### src/rtl/md_pkg.sv
// Shared definitions for the HI/LO multiply-divide unit: R-type funct codes and FSM states.
package md_pkg;

   localparam logic [5:0] OP_RTYPE = 6'h00;

   localparam logic [5:0] FN_MFHI  = 6'h10;
   localparam logic [5:0] FN_MTHI  = 6'h11;
   localparam logic [5:0] FN_MFLO  = 6'h12;
   localparam logic [5:0] FN_MTLO  = 6'h13;
   localparam logic [5:0] FN_MULT  = 6'h18;
   localparam logic [5:0] FN_MULTU = 6'h19;
   localparam logic [5:0] FN_DIV   = 6'h1a;
   localparam logic [5:0] FN_DIVU  = 6'h1b;

   typedef enum logic [1:0] {
      IDLE = 2'd0,
      MUL  = 2'd1,
      DIV  = 2'd2,
      FIX  = 2'd3
   } md_state_e;

   // True for any funct this unit owns.
   function automatic logic is_md_funct(input logic [5:0] f);
      return (f == FN_MFHI) || (f == FN_MTHI) || (f == FN_MFLO) || (f == FN_MTLO) ||
             (f == FN_MULT) || (f == FN_MULTU) || (f == FN_DIV) || (f == FN_DIVU);
   endfunction

endpackage

### src/rtl/muldiv_iter_core.sv
// Unsigned one-bit-per-cycle datapath: shift-add multiplier and restoring divider sharing acc/shift regs.
module muldiv_iter_core #(
   parameter int unsigned WIDTH = 32
) (
   input  logic             clk,
   input  logic             reset_n,
   input  logic             load,
   input  logic             step,
   input  logic             mul_mode,
   input  logic [WIDTH-1:0] a,
   input  logic [WIDTH-1:0] b,
   output logic [WIDTH-1:0] hi,
   output logic [WIDTH-1:0] lo
);

   logic [WIDTH-1:0] acc_q;
   logic [WIDTH-1:0] sreg_q;
   logic [WIDTH-1:0] opb_q;
   logic [WIDTH:0]   mul_sum;
   logic [WIDTH:0]   div_shift;
   logic             div_ge;
   logic [WIDTH-1:0] div_sub;

   // Remainder always stays below the divisor, so the subtraction fits in WIDTH bits.
   always_comb begin
      mul_sum   = {1'b0, acc_q} + (sreg_q[0] ? {1'b0, opb_q} : '0);
      div_shift = {acc_q, sreg_q[WIDTH-1]};
      div_ge    = (div_shift >= {1'b0, opb_q});
      div_sub   = div_shift[WIDTH-1:0] - opb_q;
   end

   always_ff @(posedge clk or negedge reset_n) begin
      if (!reset_n) begin
         acc_q  <= '0;
         sreg_q <= '0;
         opb_q  <= '0;
      end else if (load) begin
         acc_q  <= '0;
         sreg_q <= a;
         opb_q  <= b;
      end else if (step) begin
         if (mul_mode) begin
            acc_q  <= mul_sum[WIDTH:1];
            sreg_q <= {mul_sum[0], sreg_q[WIDTH-1:1]};
         end else if (div_ge) begin
            acc_q  <= div_sub;
            sreg_q <= {sreg_q[WIDTH-2:0], 1'b1};
         end else begin
            acc_q  <= div_shift[WIDTH-1:0];
            sreg_q <= {sreg_q[WIDTH-2:0], 1'b0};
         end
      end
   end

   assign hi = acc_q;
   assign lo = sreg_q;

endmodule

### src/rtl/muldiv_unit.sv
// EX-stage HI/LO multiply-divide unit: decode, sequencing FSM, sign fix-up, HI/LO ownership and stall.
module muldiv_unit
   import md_pkg::*;
#(
   parameter int unsigned WIDTH = 32
) (
   input  logic             clk,
   input  logic             reset_n,
   input  logic             issue_valid,
   input  logic [5:0]       opcode,
   input  logic [5:0]       funct,
   input  logic [WIDTH-1:0] rs_val,
   input  logic [WIDTH-1:0] rt_val,
   input  logic             flush,
   output logic             issue_ready,
   output logic             stall,
   output logic [WIDTH-1:0] mf_data,
   output logic [WIDTH-1:0] hi_o,
   output logic [WIDTH-1:0] lo_o,
   output logic             done,
   output logic             div_zero
);

   localparam int unsigned CNT_W = $clog2(WIDTH + 1);
   localparam int unsigned PW    = 2 * WIDTH;

   md_state_e        state_q, state_d;
   logic [CNT_W-1:0] cnt_q, cnt_d;
   logic [WIDTH-1:0] hi_q, hi_d, lo_q, lo_d;
   logic             neg_p_q, neg_p_d, neg_r_q, neg_r_d;
   logic             dz_q, dz_d, is_mul_q, is_mul_d;
   logic             done_q, done_d, dzp_q, dzp_d;

   logic             md_valid, accept, is_signed, is_div, a_neg, b_neg, rt_zero;
   logic [WIDTH-1:0] a_mag, b_mag;
   logic             core_load, core_step;
   logic [WIDTH-1:0] core_a, core_hi, core_lo;
   logic [PW-1:0]    prod_u, prod_s;
   logic [WIDTH-1:0] quo_s, rem_s;

   assign md_valid    = issue_valid && (opcode == OP_RTYPE) && is_md_funct(funct);
   assign issue_ready = (state_q == IDLE);
   assign accept      = md_valid && issue_ready && !flush;
   assign stall       = md_valid && !accept;

   // Operand magnitudes; signed ops iterate on these and fix signs at the end.
   assign is_signed = (funct == FN_MULT) || (funct == FN_DIV);
   assign is_div    = (funct == FN_DIV) || (funct == FN_DIVU);
   assign a_neg     = is_signed && rs_val[WIDTH-1];
   assign b_neg     = is_signed && rt_val[WIDTH-1];
   assign a_mag     = a_neg ? -rs_val : rs_val;
   assign b_mag     = b_neg ? -rt_val : rt_val;
   assign rt_zero   = (rt_val == '0);

   assign prod_u = {core_hi, core_lo};
   assign prod_s = neg_p_q ? -prod_u : prod_u;
   assign quo_s  = neg_p_q ? -core_lo : core_lo;
   assign rem_s  = neg_r_q ? -core_hi : core_hi;

   always_ff @(posedge clk or negedge reset_n) begin
      if (!reset_n) begin
         state_q  <= IDLE;
         cnt_q    <= '0;
         hi_q     <= '0;
         lo_q     <= '0;
         neg_p_q  <= 1'b0;
         neg_r_q  <= 1'b0;
         dz_q     <= 1'b0;
         is_mul_q <= 1'b0;
         done_q   <= 1'b0;
         dzp_q    <= 1'b0;
      end else begin
         state_q  <= state_d;
         cnt_q    <= cnt_d;
         hi_q     <= hi_d;
         lo_q     <= lo_d;
         neg_p_q  <= neg_p_d;
         neg_r_q  <= neg_r_d;
         dz_q     <= dz_d;
         is_mul_q <= is_mul_d;
         done_q   <= done_d;
         dzp_q    <= dzp_d;
      end
   end

   always_comb begin
      state_d   = state_q;
      cnt_d     = cnt_q;
      hi_d      = hi_q;
      lo_d      = lo_q;
      neg_p_d   = neg_p_q;
      neg_r_d   = neg_r_q;
      dz_d      = dz_q;
      is_mul_d  = is_mul_q;
      done_d    = 1'b0;
      dzp_d     = 1'b0;
      core_load = 1'b0;
      core_step = 1'b0;
      core_a    = a_mag;

      case (state_q)
         IDLE: begin
            if (accept) begin
               if (funct == FN_MTHI) begin
                  hi_d = rs_val;
               end else if (funct == FN_MTLO) begin
                  lo_d = rs_val;
               end else if (funct == FN_MULT || funct == FN_MULTU) begin
                  state_d   = MUL;
                  cnt_d     = CNT_W'(WIDTH);
                  core_load = 1'b1;
                  is_mul_d  = 1'b1;
                  dz_d      = 1'b0;
                  neg_p_d   = a_neg ^ b_neg;
                  neg_r_d   = 1'b0;
               end else if (is_div) begin
                  core_load = 1'b1;
                  is_mul_d  = 1'b0;
                  dz_d      = rt_zero;
                  if (rt_zero) begin
                     // Raw dividend parks in the shift register so FIX can return it as HI.
                     state_d = FIX;
                     core_a  = rs_val;
                     neg_p_d = 1'b0;
                     neg_r_d = 1'b0;
                  end else begin
                     state_d = DIV;
                     cnt_d   = CNT_W'(WIDTH);
                     neg_p_d = a_neg ^ b_neg;
                     neg_r_d = a_neg;
                  end
               end
            end
         end
         MUL, DIV: begin
            if (flush) begin
               state_d = IDLE;
            end else begin
               core_step = 1'b1;
               cnt_d     = cnt_q - CNT_W'(1);
               if (cnt_q == CNT_W'(1)) state_d = FIX;
            end
         end
         FIX: begin
            state_d = IDLE;
            if (!flush) begin
               done_d = 1'b1;
               dzp_d  = dz_q;
               if (dz_q) begin
                  hi_d = core_lo;
                  lo_d = '1;
               end else if (is_mul_q) begin
                  {hi_d, lo_d} = prod_s;
               end else begin
                  hi_d = rem_s;
                  lo_d = quo_s;
               end
            end
         end
         default: state_d = IDLE;
      endcase
   end

   muldiv_iter_core #(.WIDTH(WIDTH)) u_core (
      .clk      (clk),
      .reset_n  (reset_n),
      .load     (core_load),
      .step     (core_step),
      .mul_mode (is_mul_q),
      .a        (core_a),
      .b        (b_mag),
      .hi       (core_hi),
      .lo       (core_lo)
   );

   assign mf_data  = (funct == FN_MFHI) ? hi_q : lo_q;
   assign hi_o     = hi_q;
   assign lo_o     = lo_q;
   assign done     = done_q;
   assign div_zero = dzp_q;

endmodule

### config.mk
export PLATFORM = asap7
export DESIGN_NAME = muldiv_unit
export DESIGN_NICKNAME = d
export VERILOG_FILES = /design/src/rtl/md_pkg.sv /design/src/rtl/muldiv_iter_core.sv /design/src/rtl/muldiv_unit.sv
export SDC_FILE = /design/constraint.sdc
export NUM_CORES = 1
export LEC_CHECK = 0
export BUFFER_PORTS_ARGS = -buffer_cell BUFx2_ASAP7_75t_R
export CAP_MARGIN = 30
export CORE_MARGIN = 1
export CORE_UTILIZATION = 55
export CORNER = TC
export CTS_CLUSTER_DIAMETER = 15
export DETAILED_ROUTE_END_ITERATION = 16
export PLACE_DENSITY_LB_ADDON = 0.08
export SLEW_MARGIN = 10
export SYNTH_ARGS = -nofsm -noshare
export SYNTH_HDL_FRONTEND = slang
export SYNTH_HIERARCHICAL = 1
export SYNTH_MINIMUM_KEEP_SIZE = 0
export SYNTH_SLANG_ARGS = --single-unit
### constraint.sdc
# times in ps, capacitances in fF
create_clock -name clk -period 1400 [get_ports clk]
set_clock_uncertainty 5 [all_clocks]
set_input_delay 280 -clock clk [delete_from_list [all_inputs] [get_ports clk]]
set_output_delay 280 -clock clk [all_outputs]
set_load 2 [all_outputs]
Yosys cells after proc, flatten, opt, wreduce, memory -nomap -nowiden
Index checks and enable logic that the tools add are counted.
{ "classes": {"n_addsub": 8, "n_lt_le_gt_ge": 1, "n_eq_ne": 22, "mux": 73, "n_bitwise": 3, "reduce_logical": 32} }
{ "ops": {"columns": ["operator", "n"], "rows": [
  ["two-way mux 32 bit", 31],
  ["negator 32 bit", 4],
  ["case mux 32 bit (2 select lines)", 2],
  ["two-way mux 64 bit", 1],
  ["negator 64 bit", 1],
  ["equality test 6 x 5 -> 1 bit, second input constant", 8],
  ["two-way mux 6 bit", 7],
  ["adder 32 x 33 -> 33 bit", 1],
  [">= comparator 33 x 32 -> 1 bit", 1],
  ["logical NOT 32 bit", 1],
  ["subtractor 32 bit", 1],
  ["two-way mux 1 bit", 23],
  ["AND reduction 5 bit", 3],
  ["two-way mux 2 bit", 7],
  ["case mux 6 bit (2 select lines)", 1],
  ["logical OR 1 bit", 10],
  ["!= test 2 bit, second input constant", 4],
  ["nonzero test 2 bit", 4],
  ["logical AND 1 bit", 7],
  ["AND reduction 7 bit", 1],
  ["equality test 6 x 1 -> 1 bit, second input constant", 1],
  ["logical NOT 6 bit", 1],
  ["!= test 2 x 1 -> 1 bit, second input constant", 3],
  ["case mux 2 bit (3 select lines)", 1],
  ["other kinds (12)", 15]
]} }
{ "totals": {"regBits": 174, "elab_cells": 152} }

Longest topological paths before layout
Gate-level depths: netlist of the first run.
{ "logic_depth": {"word_depth": 14, "mapped_depth": 19, "depth_no_buf": 12} }

Hierarchy
The synthesis of the first run kept the hierarchy.
{ "by_module_without_submodules": {"columns": ["module", "n_inst", "cells_per_inst", "area_each_um2"], "rows": [
  ["muldiv_iter_core", 1, 1376, 170.163],
  ["muldiv_unit", 1, 1136, 134.865]
]} }

Least setup slack after synthesis of the first run
No wires, ideal clock.
{ "synth_timing": {"path_kind": "input to output", "from": "in funct[1]", "to": "out mf_data[10]", "arrival_ps": 462.4, "required_time_ps": 1115.0, "slack_ps": 652.6, "cell_stages": 6, "path_buffers": 2, "cell_sequence": "OR3x1 -> OR4x1 -> BUFx2 -> BUFx2 -> NAND2x1 -> OA21x2"} }
{ "synth_between": {"elab_chain_len": 2} }
{ "synth_rtl": {"columns": ["item", "line", "source"], "rows": [
  ["start: declaration", "muldiv_unit.sv:11", "input logic [5:0] funct,"],
  ["equality test 6 x 5 -> 1 bit", "muldiv_unit.sv:176", "assign mf_data = (funct == FN_MFHI) ? hi_q : lo_q;"],
  ["two-way mux 32 bit", "muldiv_unit.sv:176", null],
  ["end: declaration", "muldiv_unit.sv:17", "output logic [WIDTH-1:0] mf_data,"]
]} }
No other way between the ends.

Worst setup path in the final report of the first run
{ "layout_timing": {"from": "in funct[1]", "to": "out mf_data[28]"} }
The elaborated chain is that of the path after synthesis.

==> impl_metrics.toml, run 1 <==
[run_status]
status = "complete, no violations"

[hold_path]
hold_class = "register to register"

[floorplanning]
die-height_um = 25.5
dieArea_um2 = 653
start_util = 0.559
core_area_um2 = 545
io-pin-count = 180
die_x_um = 25.5
fp-row-count = 86

[logic_synthesis]
syn_area_um2 = 305
synth_area_leaders = "DFFASRHQNx1 22%, XNOR2x2 8.7%, OA21x2 5.4%"
synth_top_cell_by_area = "DFFASRHQNx1"
ys_ff_latch = 174
ys_warn_count = 33
syn_area_per_cell_um2 = 0.121
ys_seq_area_frac = 0.216
synthArstFlopShare = 1.00
synth_top_cell_area_share = 0.216
synth_ff_type = "DFFASRHQNx1"
syn_inst = 2512
ys_types = 49

[route]
drt_first_iter_violations = 667
final_antenna_net_count = 0
wl_per_cell_um = 2.84
drc = 0
vias = 24900
vias_per_cell = 8.62
wirelength_um = 8220
dr.pass1.iters = 4

[clocking]
clock_latency_ps = 87
clkSinkCount = 174
postCtsSetupBuffers = 0
cts_buffer_depth = 2
ctsResizeCount = 0
cts_root_buffer = "BUFx8"
ctsHoldBuffers = 0
cts_htree_levels = 4
cts_tree = "done"
path_clk_slew_ps = 15
cts_buffers = 17

[timing]
timing.final.crit_period_ps = 842
timing.slew.headroom = 0.321
finalHoldViolations = 0
rsz0062_at_grt = "false"
max_slew.worst_pin.slew_ps = 217
tns_ps = 0
setup_slack_ps = 558
finalSetupViolCount = 0
finalCritPeriodShare = 0.602
final-max-slew-violation-count = 0
fmax_mhz = 1190

[cells_and_area]
utilization = 0.596
nets = 2787
layout_commonest_cell = "INVx1"
diodes = 0
layout_common_cells = "196 x INVx1, 179 x BUFx2, 178 x AO21x1"
drive_above_1_share = 0.407
design_area_um2 = 325
syn_to_final_growth_pct = 6.61

[global_route]
grt.total_usage = 0.149
grt-ovfl-total = 0
grt_pass1_wl_um = 12200
grt_max_degree = 114
grt_pass1_vias = 21900

[placement]
placed_area_um2 = 317
port_buffers = 179
dp_slack_ps = 585
place_congestion = 0.618
hpwlAfterDp_um = 6150

[critical_path]
startpoint_type = "input port"
path_class = "input port to output port"
cp-end-kind = "output port"
cp.arrival_ps = 557
cp_max_fo = 64
cp.required_ps = 1115

[power]
pwr_density_cell_mw_per_mm2 = 3420
vdd_drop_max_mv = 1.12
p_leak_uw = 0.276

[run]
maxCapViolations = 0
path summary, 6_finish.rpt:
kind                            start                to  slack (ps)  depth (start not counted)
max                          funct[1]       mf_data[28]         558                          7
min                           hi_o[1]           hi_o[1]          52                          1
max reg2reg                state_q[0]     u_core/hi[20]         782                          9
min reg2reg                   hi_o[1]           hi_o[1]          52                          1
max in group asynchronous     reset_n  u_core/opb_q[20]        1007                          2
min in group asynchronous     reset_n           lo_o[9]         202                          1
stage by stage:
stage	std cells	hold WS (ps)	power, uW
CTS	2889	52.3	1100
global placement	2857	52.4	931
floorplan	2684	50.1	865
finish	2890	52.3	1110
global route	2890	53.5	1150
detailed placement	2857	52.8	937
state kept, by name (all words and copies together) (netlist names):
register / cells
dz_q: 1
hi_o: 32
is_mul_q: 1
neg_r_q: 1
u_core/lo: 32
lo_o: 32
u_core/opb_q: 32
u_core/hi: 32
cnt_q: 6
done: 1
div_zero: 1
neg_p_q: 1
state_q: 2
layer usage:
metal  wire, um  vias up  track usage
M7            0        -            0
M6            0        0            0
M5          213        0       0.0319
M4          854      177       0.0342
M3         4310     1731        0.326
M2         2840    13900        0.330
M1            -     9070            -
cells in the mapped netlist (all sizes together) (6+ instances only):
library cell,count
OAI21,36
AO32,22
OR5,32
AOI221,8
NOR3,18
NAND3,6
AOI21,38
OA21,162
AND2,144
INV,212
OA22,9
AO22,11
OR3,136
OAI22,7
AO31,7
AOI211,15
AO221,57
DFFASRHQN,174
AO21,178
AO222,16
BUF,192
NAND2,168
AND3,70
AND4,24
NOR2,126
OR2,121
OR4,90
OA211,120
XOR2,67
OA31,13
XNOR2,178
MAJ,31
AOI22,6
area by class of cell:
class	count	area (um2)
tie	174	7.61
tap	172	5.02
multi-input combinational	1932	214
inverter	212	9.55
clock inverter	14	2.55
clock buffer	18	5.38
fill	3083	220
sequential	174	66.0
timing repair buffer	194	14.9
worst max-delay path, stage by stage:
cell and delay (ps):
BUFx2 23, OR3x1 35, OR4x1 44, BUFx6f 31, NAND2x1 39, OA21x2 27, BUFx2 22
cells by family (layout without fill, tap and decap cells):
kind of cell | after synthesis | count (layout) | synth area share
AND/OR/NAND/NOR | 940 | 940 | 0.284
AO/OA/AOI/OAI | 714 | 714 | 0.274
buffers and inverters | 404 | 438 | 0.0811
XOR/XNOR | 245 | 245 | 0.129
flip-flops | 174 | 174 | 0.216
adder cells (fa/ha/maj) | 33 | 33 | 0.0147
other | 2 | 174 | 0.000287
power breakdown:
part / total [uW] / internal, uW / switching (uW) / leakage (uW)
Clock: 164 / 88.3 / 76.2 / 0.0104
Sequential: 224 / 159 / 64.8 / 0.0273
Combinational: 725 / 358 / 367 / 0.238
Total: 1110 / 606 / 508 / 0.276
Power figures use the tool's default switching activity.
==> run 2, diff against run 1 <==
Settings changed: ABC_AREA set to 1.
Clock period 1400 ps to 827 ps, I/O delays scaled along.
==> run 2 against run 1 <==
Routed wire length increased by 11%. Clock power increased by 72%. Via count rose by 9.5%. Non-clock buffer count up 3. Area after synthesis rose by 12%. Highest routed layer is now M6. Flip-flop and latch count stayed put. Combinational power rose by 130%.
==> impl_metrics.toml, run 2 <==
[clocking]
cts_htree_levels = 4
clock_latency_ps = 85
postCtsSetupBuffers = 0
path_clk_slew_ps = 15
ctsResizeCount = 0
clkSinkCount = 174
ctsHoldBuffers = 0
cts_buffers = 17
cts_tree = "done"
cts_buffer_depth = 2
cts_root_buffer = "BUFx8"

[run_status]
status = "complete, no violations"

[logic_synthesis]
synthTopCellsByCount = "549 x NOR2x1, 436 x INVx1, 382 x NAND2x1"
ys_ff_latch = 174
ys_warn_count = 33
synthArstFlopShare = 1.00
syn_area_per_cell_um2 = 0.110
synth_top_cell_by_area = "DFFASRHQNx1"
synth_top_cell_area_share = 0.194
syn_area_um2 = 341
synth_ff_type = "DFFASRHQNx1"
synth_area_leaders = "DFFASRHQNx1 19%, NOR2x1 14%, NAND2x1 9.8%"
yosysMostFrequentCell = "NOR2x1"
syn_inst = 3109
ys_seq_area_frac = 0.194
ys_types = 47

[route]
drc = 0
drt_first_iter_violations = 513
m2Wirelength_um = 3500
dr.pass1.iters = 4
vias = 27300
wirelength_um = 9140
vias_per_cell = 7.67
wl_per_cell_um = 2.57
wl_m4_um = 1470
final_antenna_net_count = 0
wl_m3_um = 4030

[power]
p_leak_uw = 0.318
vdd_drop_max_mv = 3.55
finalPower_uw = 2360
pwr_density_cell_mw_per_mm2 = 6470

[cells_and_area]
diodes = 0
layout_common_cells = "549 x NOR2x1, 432 x INVx1, 382 x NAND2x1"
layout_commonest_cell = "NOR2x1"
drive_above_1_share = 0.223
syn_to_final_growth_pct = 7.12
nets = 3443
fill_cells = 3516

[timing]
max_slew.worst_pin.slew_ps = 313
finalHoldViolations = 0
finalCritPeriodShare = 0.762
fmax_mhz = 1590
finalSetupViolCount = 0
final-max-slew-violation-count = 0
rsz0062_at_grt = "false"
timing.final.crit_period_ps = 630
tns_ps = 0
timing.slew.headroom = 0.0203

[placement]
hpwlAfterDp_um = 7520
port_buffers = 179
place_congestion = 0.639

[floorplanning]
fp-row-count = 91
start_util = 0.558
io-pin-count = 180
die_x_um = 26.9
dieArea_um2 = 723
core_area_um2 = 610
die-height_um = 26.9

[critical_path]
cp-end-kind = "output port"
cp.arrival_ps = 460
cp_max_fo = 49
cp.required_ps = 657
path_class = "input port to output port"
startpoint_type = "input port"

[global_route]
grt.total_usage = 0.151
grt_pass1_wl_um = 13700
grt-ovfl-total = 0
grt_max_degree = 89
grt_pass1_vias = 24100

[run]
maxCapViolations = 0

[hold_path]
hold_class = "register to register"
-- run 2: worst paths after layout --
| path | depth (start not counted) | slack [ps] | to | startpoint |
|---|---|---|---|---|
| worst max-delay path | 9 | 197 | mf_data[31] | funct[5] |
| worst min-delay path | 2 | 66 | lo_o[17] | lo_o[17] |
| worst max register to register | 12 | 244 | u_core/hi[22] | u_core/lo[0] |
| worst min register to register | 2 | 66 | lo_o[17] | lo_o[17] |
| max in group asynchronous | 2 | 548 | hi_o[30] | reset_n |
| min in group asynchronous | 1 | 81 | cnt_q[4] | reset_n |
-- run 2: metal layers --
metal | GRT usage | part of all wire | up-vias
M1 | - | - | 10200
M7 | 0 | 0 | -
M4 | 0.0722 | 0.16 | 165
M2 | 0.381 | 0.38 | 14900
M6 | 0 | 0.00011 | 0
M3 | 0.269 | 0.44 | 2056
M5 | 0.0212 | 0.016 | 4
-- run 2: cell families after synthesis --
family,after synthesis,share of synthesized area
flip-flops,174,0.194
XOR/XNOR,167,0.0789
AO/OA/AOI/OAI,878,0.281
AND/OR/NAND/NOR,1297,0.351
buffers and inverters,587,0.0932
adder cells (fa/ha/maj),4,0.00197
other,2,0.000257
-- run 2: layout make-up --
type                    count  area [um2]  area share
tie cells                 174        7.61      0.0208
clock inverters            10        2.11     0.00579
repair buffers            197        15.0      0.0411
inverters                 451        20.0      0.0548
clock buffers              21        6.07      0.0166
multi-input cells        2346         243       0.666
well taps                 182        5.31      0.0145
flip-flops and latches    174        66.0       0.181
-- run 2: per-stage QoR --
step / hold slack, ps / cells / setup slack, ps / utilization / cell area (um2)
2_1_floorplan: 64.0 / 3281 / 309 / - / 348
3_3_place_gp: 66.2 / 3523 / 207 / 0.585 / 357
3_5_place_dp: 66.2 / 3523 / 199 / 0.585 / 357
4_1_cts: 66.0 / 3554 / 210 / 0.598 / 365
5_1_grt: 68.2 / 3555 / 191 / 0.598 / 365
6_report: 65.8 / 3555 / 197 / 0.598 / 365
-- run 2: power breakdown --
part	switching, uW	internal [uW]	total [uW]
registers	74.9	315	390
logic	984	705	1690
clock network	119	163	282
total	1180	1180	2360
-- run 2: worst max-delay path, stage by stage --
cell and delay (ps):
BUFx2 17, INVx2 8, AND2x4 19, INVx1 9, OR5x1 84, BUFx6f 51, NOR2x1 22, AO21x1 20
BUFx2 21
==> run 3, diff against run 2 <==
Clock period 827 ps to 540 ps, I/O delays scaled along.
==> run 3 against run 2 <==
Hold slack got worse by 42 ps. Combinational power rose by 54%. Final cell count rose by 0.93%. Setup slack got worse by 140 ps. Sequential power rose by 52%. Critical endpoint is now mf_data[30]. Largest cell class unchanged. Register-to-register slack got worse by 180 ps. Non-clock buffer count rose by 32. Power rose by 54%.
==> impl_metrics.toml, run 3 (synthesis gave the netlist of run 2 again) <==
[run_status]
status = "complete, no violations"

[placement]
port_buffers = 179
placedCellCount = 3556
place_congestion = 0.663
hpwlAfterDp_um = 7840

[global_route]
grt_max_degree = 92
grt_pass1_wl_um = 14000
m2_usage = 0.395
grt.total_usage = 0.155
grt_util_m4 = 0.0591
grt_pass1_vias = 24100
grt-ovfl-total = 0
grtUsagem3 = 0.283
grt.busiest_layer = "M2"

[clocking]
path_clk_slew_ps = 16
ctsResizeCount = 0
cts_root_buffer = "BUFx8"
cts_buffers = 17
clkSinkCount = 174
postCtsSetupBuffers = 0
clock_latency_ps = 85
ctsHoldBuffers = 0
cts_tree = "done"
cts_htree_levels = 4
cts_buffer_depth = 2

[critical_path]
cp-end-kind = "output port"
cp_max_fo = 26
crit_top_cell = "BUFx2"
reg2regPathDepth = 14
slowest_stage = "OR5x1"
crit_path_cell_trace = "BUFx2, INVx2, AND2x4, INVx1, OR5x1, BUFx6f, NOR2x1, AO21x1, BUFx2"
r2r-start = "u_core/opb_q[1]"
cp-startpoint = "funct[5]"
cp.arrival_ps = 369
startpoint_type = "input port"
cp.required_ps = 427
path_class = "input port to output port"
max_stage_delay_ps = 85

[cells_and_area]
layout_commonest_cell = "NOR2x1"
final_cell_count_no_fill = 3588
drive_above_1_share = 0.231
syn_to_final_growth_pct = 8.27
fill_cells = 3532
diodes = 0
nets = 3475
layout_common_cells = "549 x NOR2x1, 432 x INVx1, 382 x NAND2x1"

[route]
vias = 27600
wirelength_um = 9430
drc = 0
final_antenna_net_count = 0
vias_per_cell = 7.70
drt_first_iter_violations = 569
wl_per_cell_um = 2.63
dr.pass1.iters = 5

[floorplanning]
io-pin-count = 180
core_area_um2 = 610
start_util = 0.558
die_x_um = 26.9
dieArea_um2 = 723
die-height_um = 26.9
fp-row-count = 91

[timing]
rsz0062_at_grt = "false"
timing.slew.headroom = 0.171
timing.final.crit_period_ps = 482
finalSetupViolCount = 0
finalCritPeriodShare = 0.893
final-max-slew-violation-count = 0
fmax_mhz = 2070
tns_ps = 0
finalHoldViolations = 0
max_slew.worst_pin.slew_ps = 265

[power]
vdd_drop_max_mv = 6.20
p_leak_uw = 0.326
pwr_density_cell_mw_per_mm2 = 9880

[hold_path]
hold_class = "input port to asynchronous set/reset pin"

[run]
maxCapViolations = 0
-- run 3: cell type report --
class | instances | area (um2) | share of cell area
Multi-Input combinational cell | 2346 | 243 | 0.658
Timing Repair Buffer | 229 | 18.2 | 0.0492
Tap cell | 182 | 5.31 | 0.0144
Sequential cell | 174 | 66.0 | 0.179
Clock inverter | 12 | 3.09 | 0.00838
Tie cell | 174 | 7.61 | 0.0206
Inverter | 451 | 20.0 | 0.0543
Clock buffer | 20 | 5.86 | 0.0159
-- run 3: path summary, 6_finish.rpt --
check | slack, ps | end
max in group asynchronous | 326 | hi_o[30]
worst max-delay path | 58 | mf_data[30]
min in group clk | 40 | hi_o[6]
worst max register to register | 64 | u_core/hi[21]
worst min-delay path | 23 | u_core/lo[11]
worst min register to register | 65 | lo_o[23]
-- run 3: critical path: cells and delay by family --
| kind | cells | cell delay (ps) |
|---|---|---|
| compound gates | 1 | 18 |
| buf+inv | 5 | 105 |
| simple gates | 3 | 120 |
-- run 3: per-layer routing --
layer  wire, um  part of all wire  vias up
M1            -                 -    10200
M2         3580              0.38    15100
M3         4230              0.45     2137
M4         1440              0.15      171
M5          175             0.019        4
M6            1           0.00011        0
M7            0                 0        -
-- run 3: metrics by stage --
step,util,total power (uW),cell area [um2],hold WS [ps],worst slack (ps)
floorplan,-,2770,348,64.0,112
global placement,0.590,3160,360,65.7,66.7
detailed placement,0.590,3180,360,65.4,62.5
CTS,0.605,3630,369,34.4,62.5
global route,0.605,3780,369,26.7,54.3
finish,0.605,3650,369,23.4,58.0
-- run 3: power by group --
group	total [uW]	internal [uW]	switching, uW
Sequential	591	482	109
Combinational	2610	1090	1510
Clock	449	248	200
Total	3650	1820	1820
